## config.mk

```make
export PLATFORM = asap7
export DESIGN_NAME = tt_um_uart_transciver
export DESIGN_NICKNAME = d
export VERILOG_FILES = /design/src/rtl/uart_pkg.sv /design/src/rtl/uart_rx.sv /design/src/rtl/tt_um_uart_transciver.sv
export SDC_FILE = /design/constraint.sdc
export NUM_CORES = 1
export LEC_CHECK = 0
export ABC_CLOCK_PERIOD_IN_PS = 370
export BUFFER_PORTS_ARGS = -buffer_cell BUFx4_ASAP7_75t_R
export CAP_MARGIN = 20
export CORE_ASPECT_RATIO = 1.4
export CORE_MARGIN = 1
export CORE_UTILIZATION = 45
export CORNER = TC
export DETAILED_ROUTE_END_ITERATION = 8
export GPL_ROUTABILITY_DRIVEN = 0
export GPL_TIMING_DRIVEN = 0
export PLACE_DENSITY = 0.66
export SLEW_MARGIN = 10
export SYNTH_ARGS = -nofsm -noshare
export SYNTH_HDL_FRONTEND = slang
export SYNTH_SLANG_ARGS = --single-unit
```

## constraint.sdc

```tcl
# times in ps, capacitances in fF
create_clock -name clk -period 370 [get_ports clk]
set_input_delay 74 -clock clk [delete_from_list [all_inputs] [get_ports clk]]
set_output_delay 74 -clock clk [all_outputs]
set_load 5 [all_outputs]
```

## src/rtl/uart_pkg.sv

```systemverilog
`timescale 1ns/1ps
`default_nettype none
// ==== uart_pkg : shared FSM encodings, default bit period and uio pin map; UART_PARITY_EN adds PARITY states ====
// ==== Revision 1.0 ====
package uart_pkg;

  localparam int DEFAULT_CLKS_PER_BIT = 868;
  localparam int CNT_W                = 12;

  localparam int BTN_BIT      = 0;
  localparam int SW_BIT       = 1;
  localparam int RXD_BIT      = 2;
  localparam int TXD_BIT      = 3;
  localparam int RX_VALID_BIT = 4;
  localparam int TX_BUSY_BIT  = 5;
  localparam int RX_FERR_BIT  = 6;

  localparam logic [7:0] UIO_OE_MASK = 8'b0111_1000;

  typedef enum logic [2:0] {
    TX_IDLE,
    TX_START,
    TX_DATA,
`ifdef UART_PARITY_EN
    TX_PARITY,
`endif
    TX_STOP
  } tx_state_t;

  typedef enum logic [2:0] {
    RX_IDLE,
    RX_START,
    RX_DATA,
`ifdef UART_PARITY_EN
    RX_PARITY,
`endif
    RX_STOP
  } rx_state_t;

  function automatic logic even_parity(input logic [7:0] d);
    return ^d;
  endfunction

endpackage
`default_nettype wire

```

## src/rtl/uart_rx.sv

```systemverilog
`timescale 1ns/1ps
`default_nettype none
// ==== uart_rx : 8N1 receiver with mid-bit sampling, glitch reject and sticky framing error (UART_PARITY_EN: even parity) ====
// ==== Revision 1.0 ====
module uart_rx
  import uart_pkg::*;
#(
  parameter int CLKS_PER_BIT = DEFAULT_CLKS_PER_BIT
) (
  input  logic       clk,
  input  logic       rst_n,
  input  logic       rxd,
  output logic [7:0] data,
  output logic       valid,
  output logic       frame_err
);

  localparam logic [CNT_W-1:0] BIT_LAST  = CNT_W'(CLKS_PER_BIT - 1);
  localparam logic [CNT_W-1:0] HALF_LAST = CNT_W'(CLKS_PER_BIT / 2 - 1);

  rx_state_t        state, state_d;
  logic [CNT_W-1:0] cnt, cnt_d;
  logic [2:0]       bit_idx, bit_idx_d;
  logic [7:0]       shreg, shreg_d, data_d;
  logic             valid_d, frame_err_d;
  logic             rxd_prev;
  logic             stop_ok;
`ifdef UART_PARITY_EN
  logic             par_ok, par_ok_d;
`endif

  always_ff @(posedge clk or negedge rst_n) begin
    if (!rst_n) begin
      state     <= RX_IDLE;
      cnt       <= '0;
      bit_idx   <= '0;
      shreg     <= '0;
      data      <= '0;
      valid     <= 1'b0;
      frame_err <= 1'b0;
      rxd_prev  <= 1'b1;
`ifdef UART_PARITY_EN
      par_ok    <= 1'b0;
`endif
    end else begin
      state     <= state_d;
      cnt       <= cnt_d;
      bit_idx   <= bit_idx_d;
      shreg     <= shreg_d;
      data      <= data_d;
      valid     <= valid_d;
      frame_err <= frame_err_d;
      rxd_prev  <= rxd;
`ifdef UART_PARITY_EN
      par_ok    <= par_ok_d;
`endif
    end
  end

`ifdef UART_PARITY_EN
  assign stop_ok = rxd & par_ok;
`else
  assign stop_ok = rxd;
`endif

  always_comb begin
    state_d     = state;
    cnt_d       = cnt;
    bit_idx_d   = bit_idx;
    shreg_d     = shreg;
    data_d      = data;
    valid_d     = 1'b0;
    frame_err_d = frame_err;
`ifdef UART_PARITY_EN
    par_ok_d    = par_ok;
`endif
    case (state)
      // A line held low after a bad stop bit produces no falling edge, so re-arm waits for high.
      RX_IDLE: begin
        cnt_d = '0;
        if (rxd_prev && !rxd) state_d = RX_START;
      end
      RX_START: begin
        if (cnt == HALF_LAST) begin
          cnt_d     = '0;
          bit_idx_d = '0;
          state_d   = rxd ? RX_IDLE : RX_DATA;
        end else begin
          cnt_d = cnt + CNT_W'(1);
        end
      end
      RX_DATA: begin
        if (cnt == BIT_LAST) begin
          cnt_d     = '0;
          shreg_d   = {rxd, shreg[7:1]};
          bit_idx_d = bit_idx + 3'd1;
          if (bit_idx == 3'd7) begin
`ifdef UART_PARITY_EN
            state_d = RX_PARITY;
`else
            state_d = RX_STOP;
`endif
          end
        end else begin
          cnt_d = cnt + CNT_W'(1);
        end
      end
`ifdef UART_PARITY_EN
      RX_PARITY: begin
        if (cnt == BIT_LAST) begin
          cnt_d    = '0;
          par_ok_d = (rxd == even_parity(shreg));
          state_d  = RX_STOP;
        end else begin
          cnt_d = cnt + CNT_W'(1);
        end
      end
`endif
      RX_STOP: begin
        if (cnt == BIT_LAST) begin
          cnt_d   = '0;
          state_d = RX_IDLE;
          if (stop_ok) begin
            data_d      = shreg;
            valid_d     = 1'b1;
            frame_err_d = 1'b0;
          end else begin
            frame_err_d = 1'b1;
          end
        end else begin
          cnt_d = cnt + CNT_W'(1);
        end
      end
      default: state_d = RX_IDLE;
    endcase
  end

endmodule
`default_nettype wire

```

## src/rtl/tt_um_uart_transciver.sv

```systemverilog
`timescale 1ns/1ps
`default_nettype none
// ==== tt_um_uart_transciver : UART TX FSM, input synchronizers, uio pin map and uart_rx (UART_PARITY_EN: even parity) ====
// ==== Revision 1.0 ====
module tt_um_uart_transciver
  import uart_pkg::*;
#(
  parameter int CLKS_PER_BIT = DEFAULT_CLKS_PER_BIT
) (
  input  logic       clk,
  input  logic       rst_n,
  input  logic       ena,
  input  logic [7:0] ui_in,
  output logic [7:0] uo_out,
  input  logic [7:0] uio_in,
  output logic [7:0] uio_out,
  output logic [7:0] uio_oe
);

  localparam logic [CNT_W-1:0] BIT_LAST = CNT_W'(CLKS_PER_BIT - 1);

  logic [1:0]       btn_sync, sw_sync, rxd_sync;
  logic             btn_prev;
  logic             btn_rise, sw_on, rxd;

  tx_state_t        tx_state, tx_state_d;
  logic [CNT_W-1:0] tx_cnt, tx_cnt_d;
  logic [2:0]       tx_bit, tx_bit_d;
  logic [7:0]       tx_data, tx_data_d;
  logic             tx_bit_done;
  logic             txd, tx_busy;

  logic [7:0]       rx_data;
  logic             rx_valid, rx_frame_err;
  logic             unused_inputs;

  assign unused_inputs = &{1'b0, ena, uio_in[7:3]};

  always_ff @(posedge clk or negedge rst_n) begin
    if (!rst_n) begin
      btn_sync <= 2'b00;
      sw_sync  <= 2'b00;
      rxd_sync <= 2'b11;
      btn_prev <= 1'b0;
    end else begin
      btn_sync <= {btn_sync[0], uio_in[BTN_BIT]};
      sw_sync  <= {sw_sync[0],  uio_in[SW_BIT]};
      rxd_sync <= {rxd_sync[0], uio_in[RXD_BIT]};
      btn_prev <= btn_sync[1];
    end
  end

  assign btn_rise = btn_sync[1] & ~btn_prev;
  assign sw_on    = sw_sync[1];
  assign rxd      = rxd_sync[1];

  always_ff @(posedge clk or negedge rst_n) begin
    if (!rst_n) begin
      tx_state <= TX_IDLE;
      tx_cnt   <= '0;
      tx_bit   <= '0;
      tx_data  <= '0;
    end else begin
      tx_state <= tx_state_d;
      tx_cnt   <= tx_cnt_d;
      tx_bit   <= tx_bit_d;
      tx_data  <= tx_data_d;
    end
  end

  always_comb begin
    tx_state_d  = tx_state;
    tx_cnt_d    = tx_cnt;
    tx_bit_d    = tx_bit;
    tx_data_d   = tx_data;
    tx_bit_done = (tx_cnt == BIT_LAST);
    if (tx_state != TX_IDLE) tx_cnt_d = tx_bit_done ? '0 : tx_cnt + CNT_W'(1);
    case (tx_state)
      TX_IDLE: begin
        if (btn_rise || sw_on) begin
          tx_state_d = TX_START;
          tx_data_d  = ui_in;
          tx_cnt_d   = '0;
        end
      end
      TX_START: begin
        if (tx_bit_done) begin
          tx_state_d = TX_DATA;
          tx_bit_d   = '0;
        end
      end
      TX_DATA: begin
        if (tx_bit_done) begin
          tx_bit_d = tx_bit + 3'd1;
          if (tx_bit == 3'd7) begin
`ifdef UART_PARITY_EN
            tx_state_d = TX_PARITY;
`else
            tx_state_d = TX_STOP;
`endif
          end
        end
      end
`ifdef UART_PARITY_EN
      TX_PARITY: begin
        if (tx_bit_done) tx_state_d = TX_STOP;
      end
`endif
      // Continuous mode chains straight into the next start bit so no idle time appears between frames.
      TX_STOP: begin
        if (tx_bit_done) begin
          if (sw_on) begin
            tx_state_d = TX_START;
            tx_data_d  = ui_in;
          end else begin
            tx_state_d = TX_IDLE;
          end
        end
      end
      default: tx_state_d = TX_IDLE;
    endcase
  end

  // Decoded straight from the state register so an asynchronous reset drives the line high at once.
  always_comb begin
    txd = 1'b1;
    case (tx_state)
      TX_START:  txd = 1'b0;
      TX_DATA:   txd = tx_data[tx_bit];
`ifdef UART_PARITY_EN
      TX_PARITY: txd = even_parity(tx_data);
`endif
      default:   txd = 1'b1;
    endcase
  end

  assign tx_busy = (tx_state != TX_IDLE);

  uart_rx #(
    .CLKS_PER_BIT(CLKS_PER_BIT)
  ) u_rx (
    .clk      (clk),
    .rst_n    (rst_n),
    .rxd      (rxd),
    .data     (rx_data),
    .valid    (rx_valid),
    .frame_err(rx_frame_err)
  );

  always_comb begin
    uio_out               = '0;
    uio_out[TXD_BIT]      = txd;
    uio_out[RX_VALID_BIT] = rx_valid;
    uio_out[TX_BUSY_BIT]  = tx_busy;
    uio_out[RX_FERR_BIT]  = rx_frame_err;
  end

  assign uio_oe = UIO_OE_MASK;
  assign uo_out = rx_data;

endmodule
`default_nettype wire

```

==> results.txt, run 1 <==
status = complete, no violations
syn_area_per_cell = 0.144 um2
core area = 111 um2
CTS tree = built
Main synth FF type = DFFASRHQNx1
Non-Filler Instances = 567
Via-to-Cell Ratio = 5.93
worst-skew pair later-pin latency = 62 ps
Pre-antenna DRT Iters = 2
Achievable Freq = 2.77 GHz
Worst-Margin Slew = 183 ps
Vias = 3361
# rows = 46
Final nets = 489
Power Internal = 0.320 mW
Hold Crit Class = input port to register
period utilization = 97.6%
Clock transition at path regs = 23 ps
Yosys top cell by area = DFFASRHQNx1
ANT cells = 0
Final Setup Violations = 0
Die X = 11.0 um
YS warnings = 1
final core utilization = 55.6%
Tot GR Track Use = 6.81%
largest net degree at the start of global routing = 69
Synth Cell Area = 51.1 um2
Placed Cells = 548
Slew HR = 42.9%
GR Overflow Total = 0
Synth area leaders = DFFASRHQNx1 50%, AOI21x1 5.0%, AND2x2 4.8%
Seq pwr share = 42.9%
PwrDens = 8200 nW/um2
FF+latch count, synth = 68
sw power = 0.187 mW
critical-path maximum fanout = 2
1st-iter DRT viols = 89
cell count after synthesis = 354
max-slew violations = 0
htree depth = 3
clock buffer depth = 2
Distinct cells, synth = 29
WL final = 848 um
clock share of power = 30.6%
DP HPWL = 616 um
routed len/inst = 1.50 um
worst r2r path cells = 5
first-pass GRT wire length = 1.43 mm
Setup crit start kind = register
drt drc = 0
CP endpoint kind = primary output
io pins = 43
Die Footprint = 161 um2
Hold Path Depth = 1
Arr. time, crit path = 287 ps
RSZ-0062 raised after global routing = yes
worst setup path category = register to primary output
Initial Utilization = 45.9%
Hold-fix buffers, CTS = 0
synth cell count leaders = 68 x DFFASRHQNx1, 46 x INVx1, 28 x AND2x2
Fill cells = 647
WP data required = 296 ps
Yosys top cell area share = 50.4%
Area Growth Syn to Fin = 21.0%
Port Buffers = 24
Power, Total = 0.507 mW
DRT antenna net count = 0
root buffer cell = BUFx4
Die Ht = 14.6 um
Comb pwr share = 26.6%
number of global-route vias before repair = 3273
Max VDD drop = 2.59 mV
share of layout cells above drive strength 1 = 27.2%
most common cell in the netlist = DFFASRHQNx1
crit path time final = 361 ps
max-cap violation count = 0
final hold vios = 0
TritonCTS buffer count = 9
Final Skew = 3.93 ps
Pleak = 46.4 nW
register area share after synthesis = 50.4%
switching share of power = 36.9%
Async S/R FF share, synth = 100%
count of clock tree sinks = 68
cells by family (layout without fill, tap and decap cells):
group | count (synthesis) | after routing | share of synthesized area, %
xor+xnor | 3 | 3 | 0.941
other cells | 2 | 80 | 0.171
compound gates | 85 | 85 | 18.1
simple gates | 123 | 123 | 22.4
buf+inv | 73 | 116 | 8.01
flops | 68 | 68 | 50.4
critical path, stage by stage, from the launching register on:
cell and delay, ps:
DFFASRHQNx1 66, BUFx3 25, NAND2x1 9, OA211x2 36, OR3x1 29, AO21x1 21, OA21x2 18, BUFx6f 20
final cells by class:
type	instances	area, um2	area share [%]
Buffer	25	2.01	3.25
Clock buffer	12	1.37	2.22
Clock inverter	4	0.379	0.613
Inverter	46	2.04	3.30
Multi-Input combinational cell	211	21.2	34.2
Sequential cell	68	25.8	41.7
Tap cell	92	2.68	4.34
Tie cell	80	3.50	5.66
Timing Repair Buffer	29	2.93	4.74
path summary, 6_finish.rpt:
kind / slack [ps] / start / end
setup reg to reg: 28 / u_rx.cnt[1] / u_rx.data[4]
max in group asynchronous: 245 / rst_n / u_rx.rxd_prev
setup / recovery: 9 / tx_bit[1] / uio_out[3]
hold reg to reg: 46 / btn_sync[0] / btn_sync[1]
min in group asynchronous: 30 / rst_n / tx_cnt[7]
hold / removal: 17 / uio_in[0] / btn_sync[0]
per-stage QoR:
stage                     setup WS, ps  hold WS, ps  cell area (um2)  TNS (ps)
after global routing             -2.35         12.1             61.8     -2.35
after detailed placement          26.9         47.7             59.7         0
final                             8.90         17.1             61.8         0
after floorplan                   53.3         46.6             54.5         0
after global placement            28.1         48.2             59.7         0
after CTS                         5.57         15.1             61.8         0
power by group through the flow:
stage                     Combinational (mW)  Clock [mW]  Sequential, mW
after global placement                 0.133           0           0.222
after detailed placement               0.134           0           0.222
after floorplan                        0.115           0           0.218
after global routing                   0.142       0.165           0.220
final                                  0.135       0.155           0.217
after CTS                              0.135       0.157           0.218
timing repair:
| action | 4_1_cts | 5_1_grt |
|---|---|---|
| setup buffers | 5 | 0 |
| pin swaps | 3 | 3 |
| resized for setup | 6 | 0 |
| setup endpoints to repair | 2 | 1 |
| endpoints found under the hold margin | 0 | 0 |
metal layers:
metal / vias up / wire, um / global-route usage, %
M1: 1327 / - / -
M2: 1879 / 306 / 13.6
M3: 119 / 466 / 15.0
M4: 36 / 45 / 1.94
M5: 0 / 30 / 2.53
M6: 0 / 0 / 0
M7: - / 0 / 0
flip-flops by register name, indices dropped and copies added, names as in the netlist:
name	flops
tx_bit	3
u_rx.rxd_prev	1
rxd_sync	2
tx_data	8
u_rx.shreg	8
u_rx.data	8
u_rx.bit_idx	3
u_rx.valid	1
u_rx.cnt	12
btn_sync	2
sw_sync	2
tx_state	2
btn_prev	1
u_rx.frame_err	1
tx_cnt	12
u_rx.state	2
placed cells by master (no fill, tap or decap), types with 6 or more instances in the layout:
master / synthesis / final
OR3x1: 14 / 14
NOR2x1: 9 / 9
DFFASRHQNx1: 68 / 68
BUFx4: 0 / 32
BUFx2: 23 / 21
NAND2x1: 24 / 24
AND2x2: 28 / 28
TIEHIx1: 1 / 72
OR2x2: 8 / 8
AND3x1: 14 / 14
BUFx3: 3 / 8
AND4x1: 7 / 7
OA211x2: 6 / 6
OR4x1: 7 / 7
AO21x1: 20 / 20
TIELOx1: 1 / 8
INVx1: 46 / 45
OA21x2: 11 / 11
OAI21x1: 21 / 21
AOI21x1: 22 / 22
(Power assumes the default switching activity.)
==> run 2: changes to the inputs <==
--- a/config.mk
+++ b/config.mk
@@ -5,7 +5,7 @@
 export SDC_FILE = /design/constraint.sdc
 export NUM_CORES = 1
 export LEC_CHECK = 0
-export ABC_CLOCK_PERIOD_IN_PS = 370
+export ABC_CLOCK_PERIOD_IN_PS = 460
 export BUFFER_PORTS_ARGS = -buffer_cell BUFx4_ASAP7_75t_R
 export CAP_MARGIN = 20
 export CORE_ASPECT_RATIO = 1.4
==> constraint.sdc (replaced) <==
# times in ps, capacitances in fF
create_clock -name clk -period 460 [get_ports clk]
set_input_delay 92 -clock clk [delete_from_list [all_inputs] [get_ports clk]]
set_output_delay 92 -clock clk [all_outputs]
set_load 5 [all_outputs]
==> run 2 against run 1 <==
Die area unchanged. Setup slack improved by 22 ps. Sequential share of layout area increased by 0.30 points. Flip-flop and latch count unchanged. Via count decreased by 1.2%. Sequential power decreased by 19%. Worst hold slack improved by 18 ps. Combinational power decreased by 20%. First-iteration DRC count increased by 4.5%. Critical path depth increased by 1.
==> results.txt, run 2 (synthesis results as in run 1) <==
Die Ht = 14.6 um (unchanged)
Vias = 3321 (was 3361)
WL final = 844 um (was 848 um)
sw power = 0.150 mW (was 0.187 mW)
Die X = 11.0 um (unchanged)
WL M4 = 45 um (unchanged)
Setup Buffers After CTS = 0 (was 5)
routed len/inst = 1.50 um (about the same)
Worst Setup SP = tx_bit[1] (unchanged)
Worst path max stage delay = 70 ps (was 66 ps)
Place WS = 101 ps (was 26.9 ps)
1st-iter DRT viols = 93 (was 89)
Via-to-Cell Ratio = 5.89 (was 5.93)
Arr. time, crit path = 338 ps (was 287 ps)
DRT antenna net count = 0 (unchanged)
Final TNS setup = 0 ps (unchanged)
Slew HR = 43.3% (was 42.9%)
Power Internal = 0.258 mW (was 0.320 mW)
Seq pwr share = 42.9% (about the same)
share of layout cells above drive strength 1 = 26.5% (was 27.2%)
Top Family by Delay on Critical Path = buffers and inverters (was compound AO/OA/AOI/OAI gates)
GR Overflow Total = 0 (unchanged)
Achievable Freq = 2.33 GHz
Setup crit start kind = register (unchanged)
TritonCTS buffer count = 9 (unchanged)
Final Setup Violations = 0 (unchanged)
worst setup path category = register to primary output (unchanged)
Hold-fix buffers, CTS = 0 (unchanged)
htree depth = 3 (unchanged)
CP cell instances = BUFx2 -> NAND2x1 -> OA211x2 -> OR3x1 -> AO21x1 -> OA21x2 -> BUFx2 -> BUFx4 (was BUFx3 -> NAND2x1 -> OA211x2 -> OR3x1 -> AO21x1 -> OA21x2 -> BUFx6f)
Port Buffers = 24 (unchanged)
PwrDens = 6640 nW/um2 (was 8200 nW/um2)
Final nets = 486 (was 489)
Crit path buffers/inverters = 3 (was 2)
Crit path depth = 8 (was 7)
Final Skew = 3.79 ps (was 3.93 ps)
Tot GR Track Use = 6.76% (was 6.81%)
RSZ-0062 raised after global routing = no (was yes)
core area = 111 um2 (unchanged)
root buffer cell = BUFx4 (unchanged)
r2r setup slk = 119 ps (was 28 ps)
post_cts resized = 0 (was 6)
Pleak = 45.1 nW (was 46.4 nW)
status = complete, no violations (unchanged)
WP data required = 368 ps (was 296 ps)
switching share of power = 36.8% (was 36.9%)
count of clock tree sinks = 68 (unchanged)
max-cap violation count = 0 (unchanged)
CTS tree = built (unchanged)
top routing layer in use = M5 (unchanged)
max-slew violations = 0 (unchanged)
most frequent cells in the layout = 72 x TIEHIx1, 68 x DFFASRHQNx1, 46 x INVx1 (was 72 x TIEHIx1, 68 x DFFASRHQNx1, 45 x INVx1)
number of global-route vias before repair = 3234 (was 3273)
Max VDD drop = 2.07 mV (was 2.59 mV)
Regs by FF count = tx_cnt (12), u_rx.cnt (12) (unchanged)
critical-path maximum fanout = 10 (was 2)
Pre-antenna DRT Iters = 3 (was 2)
period utilization = 93.4%
final hold vios = 0 (unchanged)
worst-skew pair later-pin latency = 62 ps (about the same)
Hold Crit Class = input port to register (unchanged)
io pins = 43 (unchanged)
Setup WS post-layout = 30.4 ps (was 8.90 ps)
commonest non-fill, non-tap cell in the layout = TIEHIx1 (unchanged)
DP HPWL = 616 um (unchanged)
Hold Path Depth = 1 (unchanged)
CP endpoint kind = primary output (unchanged)
drt drc = 0 (unchanged)
worst setup path endpoint = uio_out[3] (unchanged)
Die Footprint = 161 um2 (unchanged)
ANT cells = 0 (unchanged)
WL M3 = 458 um (was 466 um)
reg2reg end = u_rx.data[4] (unchanged)
clock buffer depth = 2 (unchanged)
Worst-Margin Slew = 182 ps (was 183 ps)
Clock transition at path regs = 23 ps (about the same)
clock share of power = 30.6% (about the same)
largest net degree at the start of global routing = 69 (unchanged)
crit path time final = 430 ps
RR Startpoint = u_rx.cnt[1] (unchanged)
Comb pwr share = 26.6% (about the same)
# rows = 46 (unchanged)
Initial Utilization = 45.9% (unchanged)
first-pass GRT wire length = 1.42 mm (was 1.43 mm)
DRT M2 WL = 310 um (was 306 um)
CP max-delay cell = DFFASRHQNx1 (unchanged)
most frequent cell on the critical path = BUFx2
Fill cells = 650 (was 647)
WHS = 35.0 ps (was 17.1 ps)
worst r2r path cells = 5 (unchanged)
Area Growth Syn to Fin = 20.1% (was 21.0%)
[run 2: cell types whose count changed in the layout (fill, tap and decap cells not counted)]
cell | before | now
BUFx2 | 21 | 24
BUFx3 | 8 | 3
BUFx4 | 32 | 33
BUFx6f | 3 | 1
INVx1 | 45 | 46
INVx3 | 2 | 1
[run 2: per-layer routing]
| metal | up-vias | track usage [%] |
|---|---|---|
| M1 | 1321 | - |
| M2 | 1847 | 13.5 |
| M3 | 117 | 14.8 |
| M4 | 36 | 1.94 |
| M5 | 0 | 2.53 |
| M6 | 0 | 0 |
| M7 | - | 0 |
[run 2: final cells by class]
class	instances	area [um2]	area share [%]
Inverter	46	2.01	3.28
Buffer	27	2.08	3.40
Clock inverter	4	0.379	0.617
Tap cell	92	2.68	4.37
Sequential cell	68	25.8	42.0
Clock buffer	12	1.37	2.23
Multi-Input combinational cell	211	21.2	34.4
Timing Repair Buffer	24	2.45	3.99
Tie cell	80	3.50	5.70
[run 2: how the worst min path moves through the flow]
stage	startpoint	end	slack (ps)
finish	uio_in[0]	btn_sync[0]	35
global route	uio_in[1]	sw_sync[0]	30
CTS	uio_in[0]	btn_sync[0]	33
detailed placement	rxd_sync[0]	rxd_sync[1]	48
global placement	rxd_sync[0]	rxd_sync[1]	48
floorplan	btn_sync[0]	btn_sync[1]	47
[run 2: worst reg2reg max path: stages (launching register included)]
cell and delay (ps):
DFFASRHQNx1 86, OR4x1 50, OR5x1 64, OR5x1 76
AND2x2 35, AOI21x1 13
[run 2: stage by stage]
stage          total power, mW  cells  area, um2  utilization, %
3_5_place_dp             0.287    548       59.7            53.6
3_3_place_gp             0.285    548       59.7            53.6
6_report                 0.408    564       61.4            55.2
4_1_cts                  0.410    564       61.4            55.2
5_1_grt                  0.423    564       61.4            55.2
2_1_floorplan            0.268    432       54.5               -
[run 2: power by group through the flow]
stage / clock network [mW] / logic (mW) / registers, mW
floorplan: 0 / 0.0929 / 0.175
global placement: 0 / 0.107 / 0.178
detailed placement: 0 / 0.108 / 0.179
CTS: 0.126 / 0.108 / 0.175
global route: 0.133 / 0.114 / 0.177
finish: 0.125 / 0.108 / 0.175
==> run 3: changes to the inputs <==
--- a/config.mk
+++ b/config.mk
@@ -15,8 +15,10 @@
 export DETAILED_ROUTE_END_ITERATION = 8
 export GPL_ROUTABILITY_DRIVEN = 0
 export GPL_TIMING_DRIVEN = 0
-export PLACE_DENSITY = 0.66
+export PLACE_DENSITY = 0.72
+export SKIP_CTS_REPAIR_TIMING = 1
 export SLEW_MARGIN = 10
 export SYNTH_ARGS = -nofsm -noshare
 export SYNTH_HDL_FRONTEND = slang
 export SYNTH_SLANG_ARGS = --single-unit
+export TNS_END_PERCENT = 5
==> run 3 against run 2 <==
Setup slack improved by 2.0 ps. Utilization fell by 0.14 points. Global-route usage fell by 0.063 points. Sequential share of layout area rose by 0.11 points. Fmax rose by 0.47%. Flip-flop and latch count did not move. Non-clock buffer count did not move. Die area did not move. Clock skew rose by 0.095 ps. Sequential power barely moved. Critical path type unchanged.
==> results.txt, run 3 (synthesis results as in run 1) <==
Final Setup Violations = 0 (unchanged)
Power Internal = 0.258 mW (about the same)
Power, Total = 0.398 mW (was 0.408 mW)
Area Growth Syn to Fin = 19.8% (was 20.1%)
Pre-antenna DRT Iters = 3 (unchanged)
worst-skew pair later-pin latency = 61 ps (was 62 ps)
Clock transition at path regs = 22 ps (was 23 ps)
count of clock tree sinks = 68 (unchanged)
Tot GR Track Use = 6.70% (was 6.76%)
drt drc = 0 (unchanged)
max-cap violation count = 0 (unchanged)
WHS = 37.1 ps (was 35.0 ps)
Non-Filler Instances = 563 (was 564)
largest net degree at the start of global routing = 69 (unchanged)
Comb pwr share = 27.0% (was 26.6%)
final hold vios = 0 (unchanged)
most frequent cells in the layout = 72 x TIEHIx1, 68 x DFFASRHQNx1, 46 x INVx1 (unchanged)
WP data required = 368 ps (about the same)
Setup crit start kind = register (unchanged)
Die Footprint = 161 um2 (unchanged)
1st-iter DRT viols = 82 (was 93)
Vias = 3352 (was 3321)
routed len/inst = 1.46 um (was 1.50 um)
status = complete, no violations (unchanged)
Arr. time, crit path = 336 ps (was 338 ps)
Final TNS setup = 0 ps (unchanged)
critical-path maximum fanout = 10 (unchanged)
Achievable Freq = 2.34 GHz (was 2.33 GHz)
Final Skew = 3.88 ps (was 3.79 ps)
TritonCTS buffer count = 9 (unchanged)
period utilization = 93.0% (was 93.4%)
root buffer cell = BUFx4 (unchanged)
max-slew violations = 0 (unchanged)
first-pass GRT wire length = 1.40 mm (was 1.42 mm)
htree depth = 3 (unchanged)
final core utilization = 55.0% (was 55.2%)
commonest non-fill, non-tap cell in the layout = TIEHIx1 (unchanged)
DRT antenna net count = 0 (unchanged)
sw power = 0.140 mW (was 0.150 mW)
Setup WS post-layout = 32.4 ps (was 30.4 ps)
Final nets = 486 (unchanged)
Hold Crit Class = input port to register (unchanged)
clock share of power = 28.9% (was 30.6%)
CP endpoint kind = primary output (unchanged)
Via-to-Cell Ratio = 5.95 (was 5.89)
Place WS = 102 ps (was 101 ps)
DP HPWL = 610 um (was 616 um)
GR Overflow Total = 0 (unchanged)
Regs by FF count = tx_cnt (12), u_rx.cnt (12) (unchanged)
Slew HR = 45.9% (was 43.3%)
# rows = 46 (unchanged)
design area = 61.3 um2 (was 61.4 um2)
DP Area = 59.7 um2 (unchanged)
WL final = 820 um (was 844 um)
worst setup path category = register to primary output (unchanged)
number of global-route vias before repair = 3249 (was 3234)
switching share of power = 35.1% (was 36.8%)
io pins = 43 (unchanged)
PwrDens = 6490 nW/um2 (was 6640 nW/um2)
Die Ht = 14.6 um (unchanged)
ANT cells = 0 (unchanged)
Pleak = 44.9 nW (was 45.1 nW)
Worst-Margin Slew = 173 ps (was 182 ps)
Placed Cells = 548 (unchanged)
RSZ-0062 raised after global routing = no (unchanged)
Port Buffers = 24 (unchanged)
crit path time final = 428 ps (was 430 ps)
Die X = 11.0 um (unchanged)
Initial Utilization = 45.9% (unchanged)
core area = 111 um2 (unchanged)
CTS tree = built (unchanged)
Seq pwr share = 44.0% (was 42.9%)
clock buffer depth = 2 (unchanged)
Max VDD drop = 1.44 mV (was 2.07 mV)
share of layout cells above drive strength 1 = 26.3% (was 26.5%)
## run 3: changes by cell type in the layout (fill, tap and decap cells not counted)
cell,delta
INVx6,-1
INVx5,-1
INVx4,-1
BUFx2,+2
## run 3: cell type report
cell class              instances  area (um2)
fillers                       609        50.1
flip-flops and latches         68        25.8
multi-input cells             211        21.2
tie cells                      80        3.50
well taps                      92        2.68
repair buffers                 24        2.45
plain buffers                  27        2.08
inverters                      46        2.01
clock buffers                  14        1.52
clock inverters                 1      0.0729
## run 3: power by group through the flow
stage / clock network (mW) / registers (mW) / logic, mW
after global routing: 0.124 / 0.177 / 0.114
after global placement: 0 / 0.178 / 0.106
after detailed placement: 0 / 0.179 / 0.108
after floorplan: 0 / 0.175 / 0.0929
final: 0.115 / 0.175 / 0.107
after CTS: 0.118 / 0.175 / 0.108
## run 3: critical path, cell delays in order, from the launching register on
cell,delay [ps]
DFFASRHQNx1,69
BUFx2,41
NAND2x1,12
OA211x2,35
OR3x1,29
AO21x1,22
OA21x2,17
BUFx2,18
BUFx4,29
## run 3: worst paths after layout
check / slack (ps) / cells after the start / to / start
worst min register to register: 45 / 1 / sw_sync[1] / sw_sync[0]
worst max register to register: 121 / 5 / u_rx.data[2] / u_rx.cnt[1]
worst min-delay path: 37 / 1 / sw_sync[0] / uio_in[1]
worst max-delay path: 32 / 8 / uio_out[3] / tx_bit[1]
min in group asynchronous: 57 / 1 / tx_cnt[4] / rst_n
max in group asynchronous: 314 / 1 / u_rx.rxd_prev / rst_n
## run 3: routing by layer
metal	track usage [%]	part of all wire (%)	vias to the layer above	routed length [um]
M7	0	0	-	0
M3	14.7	55	149	452
M2	13.2	35	1839	284
M1	-	-	1320	-
M4	1.35	6.2	44	51
M6	0	0	0	0
M5	3.27	3.9	0	32
